===== src/rtl/rw_gpio_pkg.sv =====
// -----------------------------------------------------------------------------
// rw_gpio_pkg
//   Shared constants and types for the ZedBoard GPIO slice.
//   - GPIO_IN_WIDTH / GPIO_OUT_WIDTH : pin counts on the input (sw + btn) and
//     output (led) sides of the GPIO peripheral.
//   - CLK_HZ / DEBOUNCE_1MS          : system clock and the 1 ms debounce window
//     expressed in clk cycles.
//   - DEBOUNCE_CNT_W                 : counter width able to hold DEBOUNCE_1MS-1.
//   - db_action_e                    : per-cycle decision of a debounce counter.
// -----------------------------------------------------------------------------
package rw_gpio_pkg;

    localparam int unsigned GPIO_IN_WIDTH  = 13;
    localparam int unsigned GPIO_OUT_WIDTH = 8;
    localparam int unsigned CLK_HZ         = 125_000_000;
    localparam int unsigned DEBOUNCE_1MS   = CLK_HZ / 1000;

    // 2**17 = 131072 > 125000
    localparam int unsigned DEBOUNCE_CNT_W = 17;

    // What a debounce counter does on the current clk edge.
    //   DB_IDLE   : synchronised input matches the accepted level, count restarts
    //   DB_COUNT  : input differs, still inside the stability window
    //   DB_ACCEPT : input has differed for the full window, adopt it
    typedef enum logic [1:0] {
        DB_IDLE   = 2'd0,
        DB_COUNT  = 2'd1,
        DB_ACCEPT = 2'd2
    } db_action_e;

endpackage : rw_gpio_pkg


===== src/rtl/gpio_debounce_bit.sv =====
// -----------------------------------------------------------------------------
// gpio_debounce_bit
//   Conditions one raw board pin: metastability synchroniser, debounce counter,
//   accepted-level flop and registered edge pulses.
//
//   Parameters
//     SYNC_STAGES      synchroniser depth (min 2)
//     DEBOUNCE_CYCLES  consecutive stable cycles needed to accept a new level
//     CNT_W            counter width, 2**CNT_W > DEBOUNCE_CYCLES
//
//   Ports
//     clk         in   system clock
//     rst_n       in   asynchronous active-low reset
//     pin         in   raw asynchronous pin
//     stable      out  debounced level
//     rise_pulse  out  one-cycle pulse, the cycle after stable goes 0->1
//     fall_pulse  out  one-cycle pulse, the cycle after stable goes 1->0
// -----------------------------------------------------------------------------
module gpio_debounce_bit
    import rw_gpio_pkg::*;
#(
    parameter int unsigned SYNC_STAGES     = 2,
    parameter int unsigned DEBOUNCE_CYCLES = DEBOUNCE_1MS,
    parameter int unsigned CNT_W           = DEBOUNCE_CNT_W
) (
    input  logic clk,
    input  logic rst_n,
    input  logic pin,
    output logic stable,
    output logic rise_pulse,
    output logic fall_pulse
);

    localparam logic [CNT_W-1:0] CNT_LAST = CNT_W'(DEBOUNCE_CYCLES - 1);

    logic [SYNC_STAGES-1:0] sync_q;
    logic                   sync;
    logic [CNT_W-1:0]       cnt;
    logic                   stable_prev;
    db_action_e             action;

    // ---------------------------------------------------------------------
    // Synchroniser: sync is the pin delayed by SYNC_STAGES clk.
    // ---------------------------------------------------------------------
    always_ff @(posedge clk or negedge rst_n) begin
        if (!rst_n) begin
            sync_q <= '0;
        end else begin
            sync_q <= {sync_q[SYNC_STAGES-2:0], pin};
        end
    end

    always_comb begin
        sync = sync_q[SYNC_STAGES-1];
    end

    // ---------------------------------------------------------------------
    // Debounce decision. The count only advances while the input disagrees
    // with the accepted level, so any return to agreement (a glitch ending)
    // restarts the window; cnt stops at CNT_LAST and cannot wrap.
    // ---------------------------------------------------------------------
    always_comb begin
        action = DB_IDLE;
        if (sync != stable) begin
            if (cnt == CNT_LAST) begin
                action = DB_ACCEPT;
            end else begin
                action = DB_COUNT;
            end
        end
    end

    always_ff @(posedge clk or negedge rst_n) begin
        if (!rst_n) begin
            cnt    <= '0;
            stable <= 1'b0;
        end else begin
            unique case (action)
                DB_IDLE: begin
                    cnt <= '0;
                end
                DB_COUNT: begin
                    cnt <= cnt + CNT_W'(1);
                end
                DB_ACCEPT: begin
                    cnt    <= '0;
                    stable <= sync;
                end
                default: begin
                    cnt <= '0;
                end
            endcase
        end
    end

    // ---------------------------------------------------------------------
    // Edge pulses, registered from stable and its previous value, so each
    // pulse is high for exactly the cycle after stable changes.
    // ---------------------------------------------------------------------
    always_ff @(posedge clk or negedge rst_n) begin
        if (!rst_n) begin
            stable_prev <= 1'b0;
            rise_pulse  <= 1'b0;
            fall_pulse  <= 1'b0;
        end else begin
            stable_prev <= stable;
            rise_pulse  <= stable & ~stable_prev;
            fall_pulse  <= ~stable & stable_prev;
        end
    end

endmodule : gpio_debounce_bit


===== src/rtl/gpio_in_debounce.sv =====
// -----------------------------------------------------------------------------
// gpio_in_debounce
//   Input conditioning between the ZedBoard switch/button pins and the core
//   GPIO peripheral. Every bit is synchronised, debounced and edge-detected by
//   its own gpio_debounce_bit; enabled edges latch into sticky pending flags,
//   and a registered OR of those flags forms the level interrupt request.
//
//   Parameters
//     WIDTH            number of input pins (sw + btn)
//     SYNC_STAGES      synchroniser depth (min 2)
//     DEBOUNCE_CYCLES  consecutive stable cycles needed to accept a new level
//     CNT_W            counter width, 2**CNT_W > DEBOUNCE_CYCLES
//
//   Ports
//     clk          in   system clock, 125 MHz
//     rst_n        in   asynchronous active-low reset
//     gpio_pin_in  in   raw asynchronous board pins
//     rise_en      in   per-bit: a rising edge sets pending
//     fall_en      in   per-bit: a falling edge sets pending
//     pend_clr     in   per-bit write-1-to-clear of pending (one-cycle pulse)
//     gpio_stable  out  debounced levels for the GPIO data register
//     rise_pulse   out  one-cycle pulse per bit on a 0->1 of gpio_stable
//     fall_pulse   out  one-cycle pulse per bit on a 1->0 of gpio_stable
//     pend         out  sticky edge-pending flags
//     irq          out  registered OR of pend
// -----------------------------------------------------------------------------
module gpio_in_debounce
    import rw_gpio_pkg::*;
#(
    parameter int unsigned WIDTH           = GPIO_IN_WIDTH,
    parameter int unsigned SYNC_STAGES     = 2,
    parameter int unsigned DEBOUNCE_CYCLES = DEBOUNCE_1MS,
    parameter int unsigned CNT_W           = DEBOUNCE_CNT_W
) (
    input  logic             clk,
    input  logic             rst_n,
    input  logic [WIDTH-1:0] gpio_pin_in,
    input  logic [WIDTH-1:0] rise_en,
    input  logic [WIDTH-1:0] fall_en,
    input  logic [WIDTH-1:0] pend_clr,
    output logic [WIDTH-1:0] gpio_stable,
    output logic [WIDTH-1:0] rise_pulse,
    output logic [WIDTH-1:0] fall_pulse,
    output logic [WIDTH-1:0] pend,
    output logic             irq
);

    logic [WIDTH-1:0] pend_set;
    logic [WIDTH-1:0] pend_next;

    // ---------------------------------------------------------------------
    // Per-bit conditioning.
    // ---------------------------------------------------------------------
    for (genvar g = 0; g < WIDTH; g++) begin : g_bit
        gpio_debounce_bit #(
            .SYNC_STAGES     (SYNC_STAGES),
            .DEBOUNCE_CYCLES (DEBOUNCE_CYCLES),
            .CNT_W           (CNT_W)
        ) u_bit (
            .clk        (clk),
            .rst_n      (rst_n),
            .pin        (gpio_pin_in[g]),
            .stable     (gpio_stable[g]),
            .rise_pulse (rise_pulse[g]),
            .fall_pulse (fall_pulse[g])
        );
    end

    // ---------------------------------------------------------------------
    // Pending flags. A set term is ORed in after the clear is applied, so an
    // edge arriving in the same cycle as pend_clr is kept. Enables only gate
    // new edges; dropping one leaves an existing flag alone.
    // ---------------------------------------------------------------------
    always_comb begin
        pend_set  = (rise_pulse & rise_en) | (fall_pulse & fall_en);
        pend_next = pend_set | (pend & ~pend_clr);
    end

    always_ff @(posedge clk or negedge rst_n) begin
        if (!rst_n) begin
            pend <= '0;
            irq  <= 1'b0;
        end else begin
            pend <= pend_next;
            irq  <= |pend;
        end
    end

endmodule : gpio_in_debounce


===== config.mk =====
export PLATFORM = ihp-sg13g2
export DESIGN_NAME = gpio_in_debounce
export DESIGN_NICKNAME = d
export VERILOG_FILES = /design/src/rtl/rw_gpio_pkg.sv /design/src/rtl/gpio_debounce_bit.sv /design/src/rtl/gpio_in_debounce.sv
export SDC_FILE = /design/constraint.sdc
export NUM_CORES = 1
export LEC_CHECK = 0
export BUFFER_PORTS_ARGS = -buffer_cell sg13g2_buf_4
export CAP_MARGIN = 15
export CORE_MARGIN = 22
export CORE_UTILIZATION = 60
export CTS_CLUSTER_DIAMETER = 200
export CTS_CLUSTER_SIZE = 8
export DETAILED_ROUTE_END_ITERATION = 16
export MAX_ROUTING_LAYER = Metal4
export PLACE_DENSITY = 0.83
export SLEW_MARGIN = 20
export SYNTH_ARGS = -nofsm -noshare
export SYNTH_HDL_FRONTEND = slang
export SYNTH_SLANG_ARGS = --single-unit

===== constraint.sdc =====
create_clock -name clk -period 1.79 [get_ports clk]
set_clock_uncertainty 0.2 [all_clocks]
set_input_delay 0.358 -clock clk [delete_from_list [all_inputs] [get_ports clk]]
set_output_delay 0.358 -clock clk [all_outputs]
set_load 0.01 [all_outputs]

==> results of run 1 <==
## critical path, delay by kind of cell (launching register included)
family	cells	cell delay, ns
AOI/OAI and AO/OA	1	0.30
and+or+nand+nor	3	0.43
buffers and inverters	1	0.23
DFF	1	0.22
## timing repair
item | 4_1_cts | 5_1_grt
hold endpoints to repair | 32 | 1
hold buffers | 32 | 1
resized for setup | 0 | 0
## worst max-delay path by stage
stage                              to  slack [ns]  depth (start not counted)
2_1_floorplan  g_bit[5].u_bit.cnt[14]        0.54                          7
3_3_place_gp    g_bit[6].u_bit.cnt[4]        0.37                          5
3_5_place_dp    g_bit[0].u_bit.cnt[1]        0.30                          5
4_1_cts         g_bit[0].u_bit.cnt[1]        0.27                          5
5_1_grt         g_bit[0].u_bit.cnt[5]        0.16                          5
6_report        g_bit[0].u_bit.cnt[1]        0.27                          5
## power by group through the flow
stage / Combinational (W) / Sequential (W) / Clock [W]
after floorplan: 0.000133 / 0.00968 / 0
after global placement: 0.000313 / 0.00969 / 0
after detailed placement: 0.000320 / 0.00969 / 0
after CTS: 0.000367 / 0.00962 / 0.00565
after global routing: 0.000402 / 0.00962 / 0.00590
final: 0.000365 / 0.00962 / 0.00559
## kinds of logic (layout without fill, tap and decap cells)
group	count (synthesis)	after routing	synth area share, %
buffers and inverters	196	362	5.93
DFF	313	313	57.4
and+or+nand+nor	650	650	21.9
AOI/OAI and AO/OA	89	89	3.21
xor gates and xnor gates	194	194	10.5
muxes	14	14	0.952
## per-stage QoR
step	instance area, sq um	total power, W
floorplan	26700	0.00982
global placement	27900	0.0100
detailed placement	27900	0.0100
CTS	30500	0.0156
global route	30500	0.0159
finish	30500	0.0156
## layout by cell type (no fill, tap or decap), types with 7 or more instances in the layout
master	netlist	final
sg13g2_nor2b_1	44	44
sg13g2_nor3_1	41	41
sg13g2_dlygate4sd3_1	0	33
sg13g2_and3_1	13	13
sg13g2_buf_8	8	12
sg13g2_buf_16	0	41
sg13g2_buf_4	11	109
sg13g2_a21o_1	7	7
sg13g2_o21ai_1	44	44
sg13g2_or4_1	18	18
sg13g2_mux2_1	14	14
sg13g2_nand3_1	63	63
sg13g2_buf_2	35	16
sg13g2_xnor2_1	146	146
sg13g2_nor4_1	53	53
sg13g2_and2_1	12	12
sg13g2_dfrbpq_1	313	313
sg13g2_nand2b_1	7	7
sg13g2_a21oi_1	25	25
sg13g2_nand4_1	63	63
sg13g2_or3_1	17	17
sg13g2_inv_1	62	63
sg13g2_buf_1	80	88
sg13g2_nand2_1	57	57
sg13g2_nor2_1	248	248
sg13g2_xor2_1	48	48
sg13g2_a22oi_1	13	13
## Yosys cell counts
cell	n
sg13g2_nor3_1	41
sg13g2_dfrbpq_1	313
sg13g2_nor2b_1	44
sg13g2_a21o_1	7
sg13g2_nand4_1	63
sg13g2_buf_2	35
sg13g2_or3_1	17
sg13g2_nand3b_1	1
sg13g2_nor2_1	248
sg13g2_buf_8	8
sg13g2_mux2_1	14
sg13g2_xnor2_1	146
sg13g2_nand2_2	1
sg13g2_a22oi_1	13
sg13g2_nor4_2	5
sg13g2_and3_1	13
sg13g2_nand2_1	57
sg13g2_or4_1	18
sg13g2_o21ai_1	44
sg13g2_xor2_1	48
sg13g2_inv_1	62
sg13g2_or2_1	3
sg13g2_nand3_1	63
sg13g2_nor4_1	53
sg13g2_buf_4	11
sg13g2_nand2b_1	7
sg13g2_and2_1	12
sg13g2_buf_1	80
sg13g2_a21oi_1	25
sg13g2_and4_1	4
## layout make-up
cell class                 instances  area (sq um)
timing repair buffer             249          2980
multi-input combinational        947          9780
fill                            1867         13300
clock buffer                      50          2070
inverter                          62           337
clock inverter                     1          5.44
sequential                       313         15300
## sequential cells by signal (all words and copies together), names as in the netlist
register and cells:
g_bit.u_bit.cnt 221, g_bit.u_bit.sync_q 26, irq 1, pend 13, g_bit.u_bit.rise_pulse 13, g_bit.u_bit.fall_pulse 13, g_bit.u_bit.stable_prev 13, g_bit.u_bit.stable 13
## layer usage
metal   track usage (%)  vias to the layer above  part of all wire [%]
Metal1                -                     5410                     -
Metal5                -                        -                     0
Metal4           0.0336                        0                   1.9
Metal2             22.0                     4512                    58
Metal3             11.6                      154                    40
==> impl_table.tex, run 1 <==
\begin{tabular}{lr}
\hline
Metric & Value \\
\hline
\multicolumn{2}{l}{\textbf{Routing}} \\
Violation count after the first detailed-route iteration & 505 \\
Number of vias after detailed routing & 10100 \\
Total iterations of the first detailed-routing run & 5 \\
Average via count per standard cell & 6.21 \\
WL/cell & 24.5 um \\
Detailed-routing wirelength on Metal2 & 23.0 mm \\
Final routed DRC violation total & 0 \\
Number of antenna-violating nets in the routed design & 0 \\
Metal4 layer wire length in the routed design & 757 um \\
Routed wl Metal3 & 16.1 mm \\
Final WL & 39.8 mm \\
\multicolumn{2}{l}{\textbf{Synth}} \\
Share of synthesized area occupied by flip-flops and latches & 57.4\% \\
Post-Synthesis Mean Instance Area & 18.3 sq um \\
Area share of the largest cell type after synthesis & 57.4\% \\
Cell types with the largest area share after synthesis & sg13g2\_dfrbpq\_1 (57\%), sg13g2\_xnor2\_1 (7.9\%), sg13g2\_nor2\_1 (6.7\%) \\
Post-synthesis sequential element count & 313 \\
Number of nets in the synthesized netlist & 1510 \\
Yosys warnings & 1 \\
Most area-hungry cell type in the Yosys netlist & sg13g2\_dfrbpq\_1 \\
Instance count of the mapped netlist & 1456 \\
Distinct cell type count after synthesis & 30 \\
Synth Cell Area & 26700 sq um \\
\multicolumn{2}{l}{\textbf{Power and ir drop}} \\
Share of total power consumed by net switching & 13.8\% \\
Total power divided by cell area & 511 nW/um\^{}2 \\
Leakage component of the power & 1040 nW \\
Worst-case vdd ir drop & 19.5 mV \\
Share of total power in the clock network & 35.9\% \\
Share of power burned in registers & 61.7\% \\
Combinational cell fraction of total power & 2.3\% \\
Total net switching power & 0.00215 W \\
Int Power & 0.0134 W \\
\multicolumn{2}{l}{\textbf{Global routing}} \\
Wire length of the first global-routing pass & 65.5 mm \\
Overall overflow remaining after global route & 0 \\
Largest net degree at the start of global routing & 9 \\
Initial antenna violation count & 0 \\
Global-route usage over all layers & 11.2\% \\
Vias in the first global route & 10400 \\
\multicolumn{2}{l}{\textbf{Final layout}} \\
Final layout net count & 1676 \\
Fin cells & 1622 \\
Fraction of final layout cells sized beyond drive strength 1 & 11.3\% \\
Diodes inserted & 0 \\
Final design utilization & 69.6\% \\
Layout overhead on the synthesized area & 14.3\% \\
\multicolumn{2}{l}{\textbf{Status}} \\
Result of the run & finished clean \\
\multicolumn{2}{l}{\textbf{Timing}} \\
Setup TNS & 0 ns \\
Least setup slack across all paths after layout & 0.271 ns \\
Max-slew violations & 0 \\
Top achievable clock speed & 658 MHz \\
Rel. slew slack & 82.0\% \\
Worst hold slack & 0.00114 ns \\
Final Hold Vio Count & 0 \\
Period utilization & 84.9\% \\
Min Clock Period, post-route & 1.52 ns \\
Slew at the pin closest to its max-slew limit & 0.451 ns \\
Max-fanout violation count & 0 \\
Unrepaired setup endpoints after global routing & false \\
Final setup violation count & 0 \\
\multicolumn{2}{l}{\textbf{Job}} \\
\# Max-Cap Violations & 0 \\
\multicolumn{2}{l}{\textbf{Worst hold path}} \\
Worst min path class & reg -> reg \\
Worst Hold Path Cells & 0 \\
Min-Delay Startpoint & g\_bit[1].u\_bit.sync\_q[0] \\
Endpoint, Worst Hold & g\_bit[1].u\_bit.sync\_q[1] \\
\multicolumn{2}{l}{\textbf{Placement}} \\
PortBufs & 106 \\
Routability congestion estimate & 0.697 \\
Cell count after placement & 1538 \\
Half-perimeter wire length of the detailed placement result & 28.7 mm \\
Worst setup timing slack at the placement stage & 0.303 ns \\
\multicolumn{2}{l}{\textbf{Setup path}} \\
Reg2Reg Depth & 5 \\
Critical-path cell with the highest stage delay & sg13g2\_o21ai\_1 \\
Kind of launch point of the worst setup path & flop \\
Launching element of the worst setup path & g\_bit[0].u\_bit.cnt[0] \\
Largest incremental delay on the critical path & 0.30 ns \\
Endpoint of the worst register-to-register path & g\_bit[0].u\_bit.cnt[1] \\
Startpoint of the worst-slack reg-to-reg timing path & g\_bit[0].u\_bit.cnt[0] \\
Type of the setup path with the least slack & reg -> reg \\
Setup slack on the worst flop-to-flop path & 0.27 ns \\
Endpoint required time on the critical path & 1.77 ns \\
Endpoint kind of the worst setup timing path & flop \\
Largest driver fanout on the critical path & 8 \\
Arrival time of data at the critical path endpoint & 1.50 ns \\
Cell Chain, Critical Path & nand3\_1, or4\_1, o21ai\_1, buf\_1, nor2\_1 \\
\multicolumn{2}{l}{\textbf{Floorplanning}} \\
Total I/O pin count & 107 \\
Vert. Die Dim & 255 um \\
Die Width & 255 um \\
Total number of tap cells & 0 \\
Initial Utilization & 60.9\% \\
Row count & 55 \\
Full die area & 65000 sq um \\
Floorplan core area & 43800 sq um \\
\multicolumn{2}{l}{\textbf{Clock tree}} \\
Setup Buffers After CTS & 0 \\
Number of sinks handled by clock tree synthesis & 313 \\
Num CTS Buffers & 49 \\
CTS tree & done \\
Maximum level of the CTS H-tree & 3 \\
Clock latency at the later pin of the worst-skew pair & 0.30 ns \\
Master cell of the clock root buffer & sg13g2\_buf\_8 \\
Number of buffers on the longest clock path & 3 \\
Clock transition at the registers of the reported paths & 0.02 ns \\
\hline
\end{tabular}
No activity file was read; power rests on OpenSTA's default activity.
==> inputs of run 2 (changes only) <==
--- a/config.mk
+++ b/config.mk
@@ -8,12 +8,12 @@
 export BUFFER_PORTS_ARGS = -buffer_cell sg13g2_buf_4
 export CAP_MARGIN = 15
 export CORE_MARGIN = 22
-export CORE_UTILIZATION = 60
+export CORE_UTILIZATION = 54
 export CTS_CLUSTER_DIAMETER = 200
 export CTS_CLUSTER_SIZE = 8
 export DETAILED_ROUTE_END_ITERATION = 16
 export MAX_ROUTING_LAYER = Metal4
-export PLACE_DENSITY = 0.83
+export PLACE_DENSITY = 0.78
 export SLEW_MARGIN = 20
 export SYNTH_ARGS = -nofsm -noshare
 export SYNTH_HDL_FRONTEND = slang
==> constraint.sdc (replaced) <==
create_clock -name clk -period 1.36 [get_ports clk]
set_clock_uncertainty 0.2 [all_clocks]
set_input_delay 0.272 -clock clk [delete_from_list [all_inputs] [get_ports clk]]
set_output_delay 0.272 -clock clk [all_outputs]
set_load 0.01 [all_outputs]
==> run 2 against run 1 <==
Net effect: the flow now finishes with violations (hold timing); sequential cell count is the same; hold slack worse by 0.0070 ns; sequential share of layout area decreased by 1.9 points; register-to-register slack got worse by 0.22 ns; first-iteration DRC count decreased by 9.3%; cell count is 6.8% higher; cell area increased by 4.0%; worst setup slack worse by 0.22 ns; combinational power grew 49%; global-route usage down 0.82 points; die area increased by 9.2%; sequential power grew 32%.
==> impl_table.tex, run 2 (synthesis gave the netlist of run 1 again) <==
\begin{tabular}{lr}
\hline
Metric & Value \\
\hline
\multicolumn{2}{l}{\textbf{Status}} \\
Result of the run & finished, violations left (was finished clean) \\
Violations in the final reports & hold timing \\
\multicolumn{2}{l}{\textbf{Timing}} \\
Worst hold slack & -0.00582 ns (was 0.00114 ns) \\
Unrepaired setup endpoints after global routing & true (was false) \\
Slew at the pin closest to its max-slew limit & 0.275 ns (was 0.451 ns) \\
Max-slew violations & 0 (unchanged) \\
Least setup slack across all paths after layout & 0.0479 ns (was 0.271 ns) \\
Max-fanout violation count & 0 (unchanged) \\
Period utilization & 96.5\% (was 84.9\%) \\
Top achievable clock speed & 762 MHz (was 658 MHz) \\
Final setup violation count & 0 (unchanged) \\
Min Clock Period, post-route & 1.31 ns (was 1.52 ns) \\
Rel. slew slack & 89.0\% (was 82.0\%) \\
Final Hold Vio Count & 1 (was 0) \\
\multicolumn{2}{l}{\textbf{Clock tree}} \\
Num CTS Buffers & 49 (unchanged) \\
Clock transition at the registers of the reported paths & 0.03 ns (was 0.02 ns) \\
Number of sinks handled by clock tree synthesis & 313 (unchanged) \\
Clock latency at the later pin of the worst-skew pair & 0.30 ns (about the same) \\
CTS tree & done (unchanged) \\
Number of buffers on the longest clock path & 3 (unchanged) \\
Master cell of the clock root buffer & sg13g2\_buf\_8 (unchanged) \\
Maximum level of the CTS H-tree & 3 (unchanged) \\
\multicolumn{2}{l}{\textbf{Worst hold path}} \\
Worst min path class & reg -> reg (unchanged) \\
\multicolumn{2}{l}{\textbf{Floorplanning}} \\
Die Width & 266 um (was 255 um) \\
Full die area & 70900 sq um (was 65000 sq um) \\
Initial Utilization & 54.8\% (was 60.9\%) \\
Total number of tap cells & 0 (unchanged) \\
Floorplan core area & 48700 sq um (was 43800 sq um) \\
Total I/O pin count & 107 (unchanged) \\
Vert. Die Dim & 266 um (was 255 um) \\
Row count & 58 (was 55) \\
\multicolumn{2}{l}{\textbf{Global routing}} \\
Wire length of the first global-routing pass & 66.2 mm (was 65.5 mm) \\
Vias in the first global route & 10800 (was 10400) \\
Global-route usage over all layers & 10.4\% (was 11.2\%) \\
Largest net degree at the start of global routing & 9 (unchanged) \\
Initial antenna violation count & 0 (unchanged) \\
Overall overflow remaining after global route & 0 (unchanged) \\
\multicolumn{2}{l}{\textbf{Placement}} \\
PortBufs & 106 (unchanged) \\
Routability congestion estimate & 0.604 (was 0.697) \\
Cell count after placement & 1613 (was 1538) \\
Worst setup timing slack at the placement stage & -0.00965 ns (was 0.303 ns) \\
Placement Cell Area & 28500 sq um (was 27900 sq um) \\
Half-perimeter wire length of the detailed placement result & 29.6 mm (was 28.7 mm) \\
\multicolumn{2}{l}{\textbf{Setup path}} \\
Arrival time of data at the critical path endpoint & 1.29 ns (was 1.50 ns) \\
Startpoint of the worst-slack reg-to-reg timing path & g\_bit[5].u\_bit.cnt[9] (was g\_bit[0].u\_bit.cnt[0]) \\
Setup crit end & g\_bit[5].u\_bit.cnt[16] (was g\_bit[0].u\_bit.cnt[1]) \\
Endpoint kind of the worst setup timing path & flop (unchanged) \\
Reg2Reg Depth & 4 (was 5) \\
Launching element of the worst setup path & g\_bit[5].u\_bit.cnt[9] (was g\_bit[0].u\_bit.cnt[0]) \\
Largest driver fanout on the critical path & 4 (was 8) \\
Endpoint of the worst register-to-register path & g\_bit[5].u\_bit.cnt[16] (was g\_bit[0].u\_bit.cnt[1]) \\
Type of the setup path with the least slack & reg -> reg (unchanged) \\
Critical-path cell with the highest stage delay & sg13g2\_or4\_1 (was sg13g2\_o21ai\_1) \\
Largest incremental delay on the critical path & 0.30 ns (about the same) \\
Endpoint required time on the critical path & 1.34 ns (was 1.77 ns) \\
Cell Chain, Critical Path & nand4\_1, or4\_1, or3\_1, a21oi\_1 (was nand3\_1, or4\_1, o21ai\_1, buf\_1, nor2\_1) \\
Setup slack on the worst flop-to-flop path & 0.05 ns (was 0.27 ns) \\
Kind of launch point of the worst setup path & flop (unchanged) \\
\multicolumn{2}{l}{\textbf{Routing}} \\
Number of antenna-violating nets in the routed design & 0 (unchanged) \\
Metal4 layer wire length in the routed design & 819 um (was 757 um) \\
Final WL & 40.9 mm (was 39.8 mm) \\
Average via count per standard cell & 6.05 (was 6.21) \\
Total iterations of the first detailed-routing run & 5 (unchanged) \\
Detailed-routing wirelength on Metal2 & 23.0 mm (about the same) \\
Number of vias after detailed routing & 10500 (was 10100) \\
Final routed DRC violation total & 0 (unchanged) \\
Routed wl Metal3 & 17.0 mm (was 16.1 mm) \\
WL/cell & 23.6 um (was 24.5 um) \\
Violation count after the first detailed-route iteration & 458 (was 505) \\
\multicolumn{2}{l}{\textbf{Final layout}} \\
Fin cells & 1733 (was 1622) \\
Filler cell count in the final layout & 2198 (was 1867) \\
Fraction of final layout cells sized beyond drive strength 1 & 14.3\% (was 11.3\%) \\
Diodes inserted & 0 (unchanged) \\
Final design utilization & 65.1\% (was 69.6\%) \\
Flip-flop count of the largest register after layout & 221 (unchanged) \\
Most used cells in the layout excluding fill and tap cells & sg13g2\_dfrbpq\_1 (308), sg13g2\_nor2\_1 (248), sg13g2\_xnor2\_1 (146) (was sg13g2\_dfrbpq\_1 (313), sg13g2\_nor2\_1 (248), sg13g2\_xnor2\_1 (146)) \\
Layout overhead on the synthesized area & 18.8\% (was 14.3\%) \\
Layout Cell Area excl Fill & 31700 sq um (was 30500 sq um) \\
Register bank with the most flops & g\_bit.u\_bit.cnt (unchanged) \\
Most common cell after layout, fill and taps aside & sg13g2\_dfrbpq\_1 (unchanged) \\
Registers with the most flip-flops & g\_bit.u\_bit.cnt (221), g\_bit.u\_bit.sync\_q (26) (unchanged) \\
Final layout net count & 1787 (was 1676) \\
\multicolumn{2}{l}{\textbf{Power and ir drop}} \\
Worst-case vdd ir drop & 11.6 mV (was 19.5 mV) \\
Leakage component of the power & 1290 nW (was 1040 nW) \\
Total power divided by cell area & 648 nW/um\^{}2 (was 511 nW/um\^{}2) \\
\multicolumn{2}{l}{\textbf{Job}} \\
\# Max-Cap Violations & 0 (unchanged) \\
\hline
\end{tabular}
run 2: cell count changes in the layout (fill, tap and decap cells not counted), sizes merged:
| cell | previous run | this run |
|---|---|---|
| dlygate4sd3 | 33 | 46 |
| buf | 266 | 364 |
run 2: metrics by stage:
stage | power [W] | TNS, ns
4_1_cts | 0.0207 | 0
3_5_place_dp | 0.0132 | -0.0261
6_report | 0.0206 | 0
5_1_grt | 0.0210 | -0.0679
2_1_floorplan | 0.0129 | 0
3_3_place_gp | 0.0132 | 0
run 2: what timing repair did:
item                                   4_1_cts  5_1_grt
setup endpoints to repair                   15      155
setup buffers                                0       24
pin swaps                                    1       27
endpoints found under the hold margin       35        3
resized for setup                            2       34
hold buffers                                45        1
run 2: cell type report:
type,instances,area [sq um],share of cell area (%)
inverter,62,337,1.06
sequential,313,15300,48.4
clock inverter,1,5.44,0.0172
multi-input combinational,947,9890,31.2
clock buffer,50,2070,6.53
timing repair buffer,360,4060,12.8
run 2: where the power goes:
group	switching [W]	total (W)	internal, W
registers	0.0000672	0.0127	0.0126
clock network	0.00251	0.00736	0.00485
logic	0.000269	0.000544	0.000276
total	0.00285	0.0206	0.0177
run 2: how the worst min path moves through the flow:
| stage | depth (start not counted) | to | slack [ns] | start |
|---|---|---|---|---|
| 2_1_floorplan | 0 | g_bit[0].u_bit.sync_q[1] | -0.02 | g_bit[0].u_bit.sync_q[0] |
| 3_3_place_gp | 0 | g_bit[1].u_bit.sync_q[1] | -0.01 | g_bit[1].u_bit.sync_q[0] |
| 3_5_place_dp | 0 | g_bit[5].u_bit.sync_q[1] | -0.01 | g_bit[5].u_bit.sync_q[0] |
| 4_1_cts | 1 | g_bit[8].u_bit.sync_q[1] | 0.0001 | rst_n |
| 5_1_grt | 0 | g_bit[1].u_bit.sync_q[1] | 0.002 | g_bit[1].u_bit.sync_q[0] |
| 6_report | 0 | g_bit[1].u_bit.sync_q[1] | -0.006 | g_bit[1].u_bit.sync_q[0] |
run 2: worst max-delay path: cells and delay by family, from the launching register on:
kind	cells	cell delay (ns)
AOI/OAI and AO/OA	1	0.07
and+or+nand+nor	3	0.70
DFF	1	0.21
run 2: per-layer routing:
metal,part of all wire [%],vias up,track usage (%)
Metal1,-,5638,-
Metal4,2.0,0,0.0742
Metal2,56,4675,19.7
Metal3,42,168,11.3
Metal5,0,-,-
==> inputs of run 3 (changes only) <==
==> constraint.sdc (replaced) <==
create_clock -name clk -period 1.36 [get_ports clk]
set_clock_uncertainty 0.2 [all_clocks]
set_input_delay 0.272 -clock clk [delete_from_list [all_inputs] [get_ports clk]]
set_output_delay 0.272 -clock clk [all_outputs]
set_load 0.1 [all_outputs]
==> run 3 against run 2 <==
Net effect: the flow still finishes with violations (hold timing); critical path depth increased by 1; register-to-register slack about the same; count of clock-buffer cells in the layout unchanged; global-route usage is 0.47 points higher; hold slack better by 0.0048 ns; wire length up 3.7%; utilization is 0.15 points lower; sequential power about the same; sequential share of layout area is 0.12 points higher; non-clock buffer count is 15 lower.
==> impl_table.tex, run 3 (synthesis gave the netlist of run 1 again) <==
\begin{tabular}{lr}
\hline
Metric & Value \\
\hline
\multicolumn{2}{l}{\textbf{Status}} \\
Result of the run & finished, violations left (unchanged) \\
Violations in the final reports & hold timing (unchanged) \\
\multicolumn{2}{l}{\textbf{Timing}} \\
Least setup slack across all paths after layout & 0.0539 ns (was 0.0479 ns) \\
Slew at the pin closest to its max-slew limit & 0.323 ns (was 0.275 ns) \\
Final Hold Vio Count & 1 (unchanged) \\
Max-fanout violation count & 0 (unchanged) \\
Period utilization & 96.0\% (was 96.5\%) \\
Max-slew violations & 0 (unchanged) \\
Rel. slew slack & 87.1\% (was 89.0\%) \\
Top achievable clock speed & 766 MHz (was 762 MHz) \\
Final setup violation count & 0 (unchanged) \\
Unrepaired setup endpoints after global routing & true (unchanged) \\
Min Clock Period, post-route & 1.31 ns (about the same) \\
Worst hold slack & -0.00102 ns (was -0.00582 ns) \\
\multicolumn{2}{l}{\textbf{Global routing}} \\
Global-route usage over all layers & 10.9\% (was 10.4\%) \\
Vias in the first global route & 11000 (was 10800) \\
Largest net degree at the start of global routing & 9 (unchanged) \\
Wire length of the first global-routing pass & 68.8 mm (was 66.2 mm) \\
Initial antenna violation count & 0 (unchanged) \\
Overall overflow remaining after global route & 0 (unchanged) \\
\multicolumn{2}{l}{\textbf{Routing}} \\
Number of vias after detailed routing & 10600 (was 10500) \\
Violation count after the first detailed-route iteration & 463 (was 458) \\
Final WL & 42.4 mm (was 40.9 mm) \\
Final routed DRC violation total & 0 (unchanged) \\
Total iterations of the first detailed-routing run & 5 (unchanged) \\
WL/cell & 24.7 um (was 23.6 um) \\
Number of antenna-violating nets in the routed design & 0 (unchanged) \\
Average via count per standard cell & 6.15 (was 6.05) \\
\multicolumn{2}{l}{\textbf{Floorplanning}} \\
Die Width & 266 um (unchanged) \\
Vert. Die Dim & 266 um (unchanged) \\
Full die area & 70900 sq um (unchanged) \\
Total I/O pin count & 107 (unchanged) \\
Row count & 58 (unchanged) \\
Total number of tap cells & 0 (unchanged) \\
Initial Utilization & 54.8\% (unchanged) \\
Floorplan core area & 48700 sq um (unchanged) \\
\multicolumn{2}{l}{\textbf{Final layout}} \\
Area taken by flip-flops and latches & 15300 sq um (about the same) \\
Fin cells & 1718 (was 1733) \\
Registers with the most flip-flops & g\_bit.u\_bit.cnt (221), g\_bit.u\_bit.sync\_q (26) (unchanged) \\
Fraction of final layout cells sized beyond drive strength 1 & 14.3\% (about the same) \\
Most used cells in the layout excluding fill and tap cells & sg13g2\_dfrbpq\_1 (307), sg13g2\_nor2\_1 (248), sg13g2\_xnor2\_1 (146) (was sg13g2\_dfrbpq\_1 (308), sg13g2\_nor2\_1 (248), sg13g2\_xnor2\_1 (146)) \\
Layout overhead on the synthesized area & 18.5\% (was 18.8\%) \\
Flip-flop count of the largest register after layout & 221 (unchanged) \\
Diodes inserted & 0 (unchanged) \\
Register bank with the most flops & g\_bit.u\_bit.cnt (unchanged) \\
Most common cell after layout, fill and taps aside & sg13g2\_dfrbpq\_1 (unchanged) \\
Total area of multi-input combinational cells & 9870 sq um (was 9890 sq um) \\
Final layout net count & 1772 (was 1787) \\
Filler cell count in the final layout & 2237 (was 2198) \\
\multicolumn{2}{l}{\textbf{Placement}} \\
Worst setup timing slack at the placement stage & -0.0149 ns (was -0.00965 ns) \\
Half-perimeter wire length of the detailed placement result & 30.8 mm (was 29.6 mm) \\
Cell count after placement & 1602 (was 1613) \\
Routability congestion estimate & 0.602 (was 0.604) \\
PortBufs & 106 (unchanged) \\
\multicolumn{2}{l}{\textbf{Setup path}} \\
Arrival time of data at the critical path endpoint & 1.29 ns (about the same) \\
Type of the setup path with the least slack & reg -> reg (unchanged) \\
Largest driver fanout on the critical path & 4 (unchanged) \\
Endpoint required time on the critical path & 1.34 ns (about the same) \\
Endpoint kind of the worst setup timing path & flop (unchanged) \\
Kind of launch point of the worst setup path & flop (unchanged) \\
\multicolumn{2}{l}{\textbf{Worst hold path}} \\
Worst min path class & reg -> reg (unchanged) \\
\multicolumn{2}{l}{\textbf{Clock tree}} \\
Clock latency at the later pin of the worst-skew pair & 0.31 ns (was 0.30 ns) \\
Number of sinks handled by clock tree synthesis & 313 (unchanged) \\
Num CTS Buffers & 49 (unchanged) \\
Master cell of the clock root buffer & sg13g2\_buf\_8 (unchanged) \\
CTS tree & done (unchanged) \\
Number of buffers on the longest clock path & 3 (unchanged) \\
Clock transition at the registers of the reported paths & 0.03 ns (about the same) \\
Maximum level of the CTS H-tree & 3 (unchanged) \\
\multicolumn{2}{l}{\textbf{Power and ir drop}} \\
Leakage component of the power & 1290 nW (about the same) \\
Worst-case vdd ir drop & 10.3 mV (was 11.6 mV) \\
Total power & 0.0206 W (about the same) \\
Total power divided by cell area & 652 nW/um\^{}2 (was 648 nW/um\^{}2) \\
\multicolumn{2}{l}{\textbf{Job}} \\
\# Max-Cap Violations & 0 (unchanged) \\
\hline
\end{tabular}
[run 3: cell type report]
cell class / instances / share of cell area, %
Clock inverter: 1 / 0.0172
Multi-Input combinational cell: 947 / 31.2
Timing Repair Buffer: 345 / 12.7
Inverter: 62 / 1.07
Sequential cell: 313 / 48.5
Clock buffer: 50 / 6.55
[run 3: metal layers]
metal	wire length [um]	GRT usage (%)
Metal2	23700	20.4
Metal3	17900	11.9
Metal4	836	0.0309
Metal5	0	-
[run 3: where the power goes]
part / internal, W / switching [W]
combinational: 0.000276 / 0.000273
clock: 0.00485 / 0.00256
sequential: 0.0126 / 0.0000682
[run 3: per-stage QoR]
step | util (%) | instance area [sq um] | setup TNS (ns)
final | 64.9 | 31600 | 0
after global routing | 64.9 | 31600 | -0.400
after CTS | 64.4 | 31400 | 0
after detailed placement | 58.5 | 28500 | -0.0407
after global placement | 58.5 | 28500 | 0
after floorplan | - | 26700 | 0
[run 3: path summary, 6_finish.rpt]
| kind | start | slack [ns] | cells after the start | endpoint |
|---|---|---|---|---|
| hold reg to reg | g_bit[6].u_bit.sync_q[0] | -0.001 | 0 | g_bit[6].u_bit.sync_q[1] |
| hold / removal | g_bit[6].u_bit.sync_q[0] | -0.001 | 0 | g_bit[6].u_bit.sync_q[1] |
| max in group asynchronous | rst_n | 0.15 | 5 | g_bit[7].u_bit.cnt[3] |
| setup / recovery | g_bit[2].u_bit.cnt[2] | 0.05 | 5 | g_bit[2].u_bit.cnt[15] |
| setup reg to reg | g_bit[2].u_bit.cnt[2] | 0.05 | 5 | g_bit[2].u_bit.cnt[15] |
| min in group asynchronous | rst_n | 0.37 | 2 | g_bit[8].u_bit.sync_q[0] |
[run 3: repair_timing]
action	CTS	global route
setup endpoints to repair	14	172
resized for setup	3	42
hold endpoints to repair	35	0
setup buffers	0	18
hold buffers	47	0
pin swaps	1	29
[run 3: worst max-delay path, cell delays in order (launching register included)]
cell and delay, ns:
sg13g2_dfrbpq_1 0.21, sg13g2_nand4_1 0.20, sg13g2_buf_1 0.12, sg13g2_or4_1 0.25
sg13g2_o21ai_1 0.11, sg13g2_a21oi_1 0.08
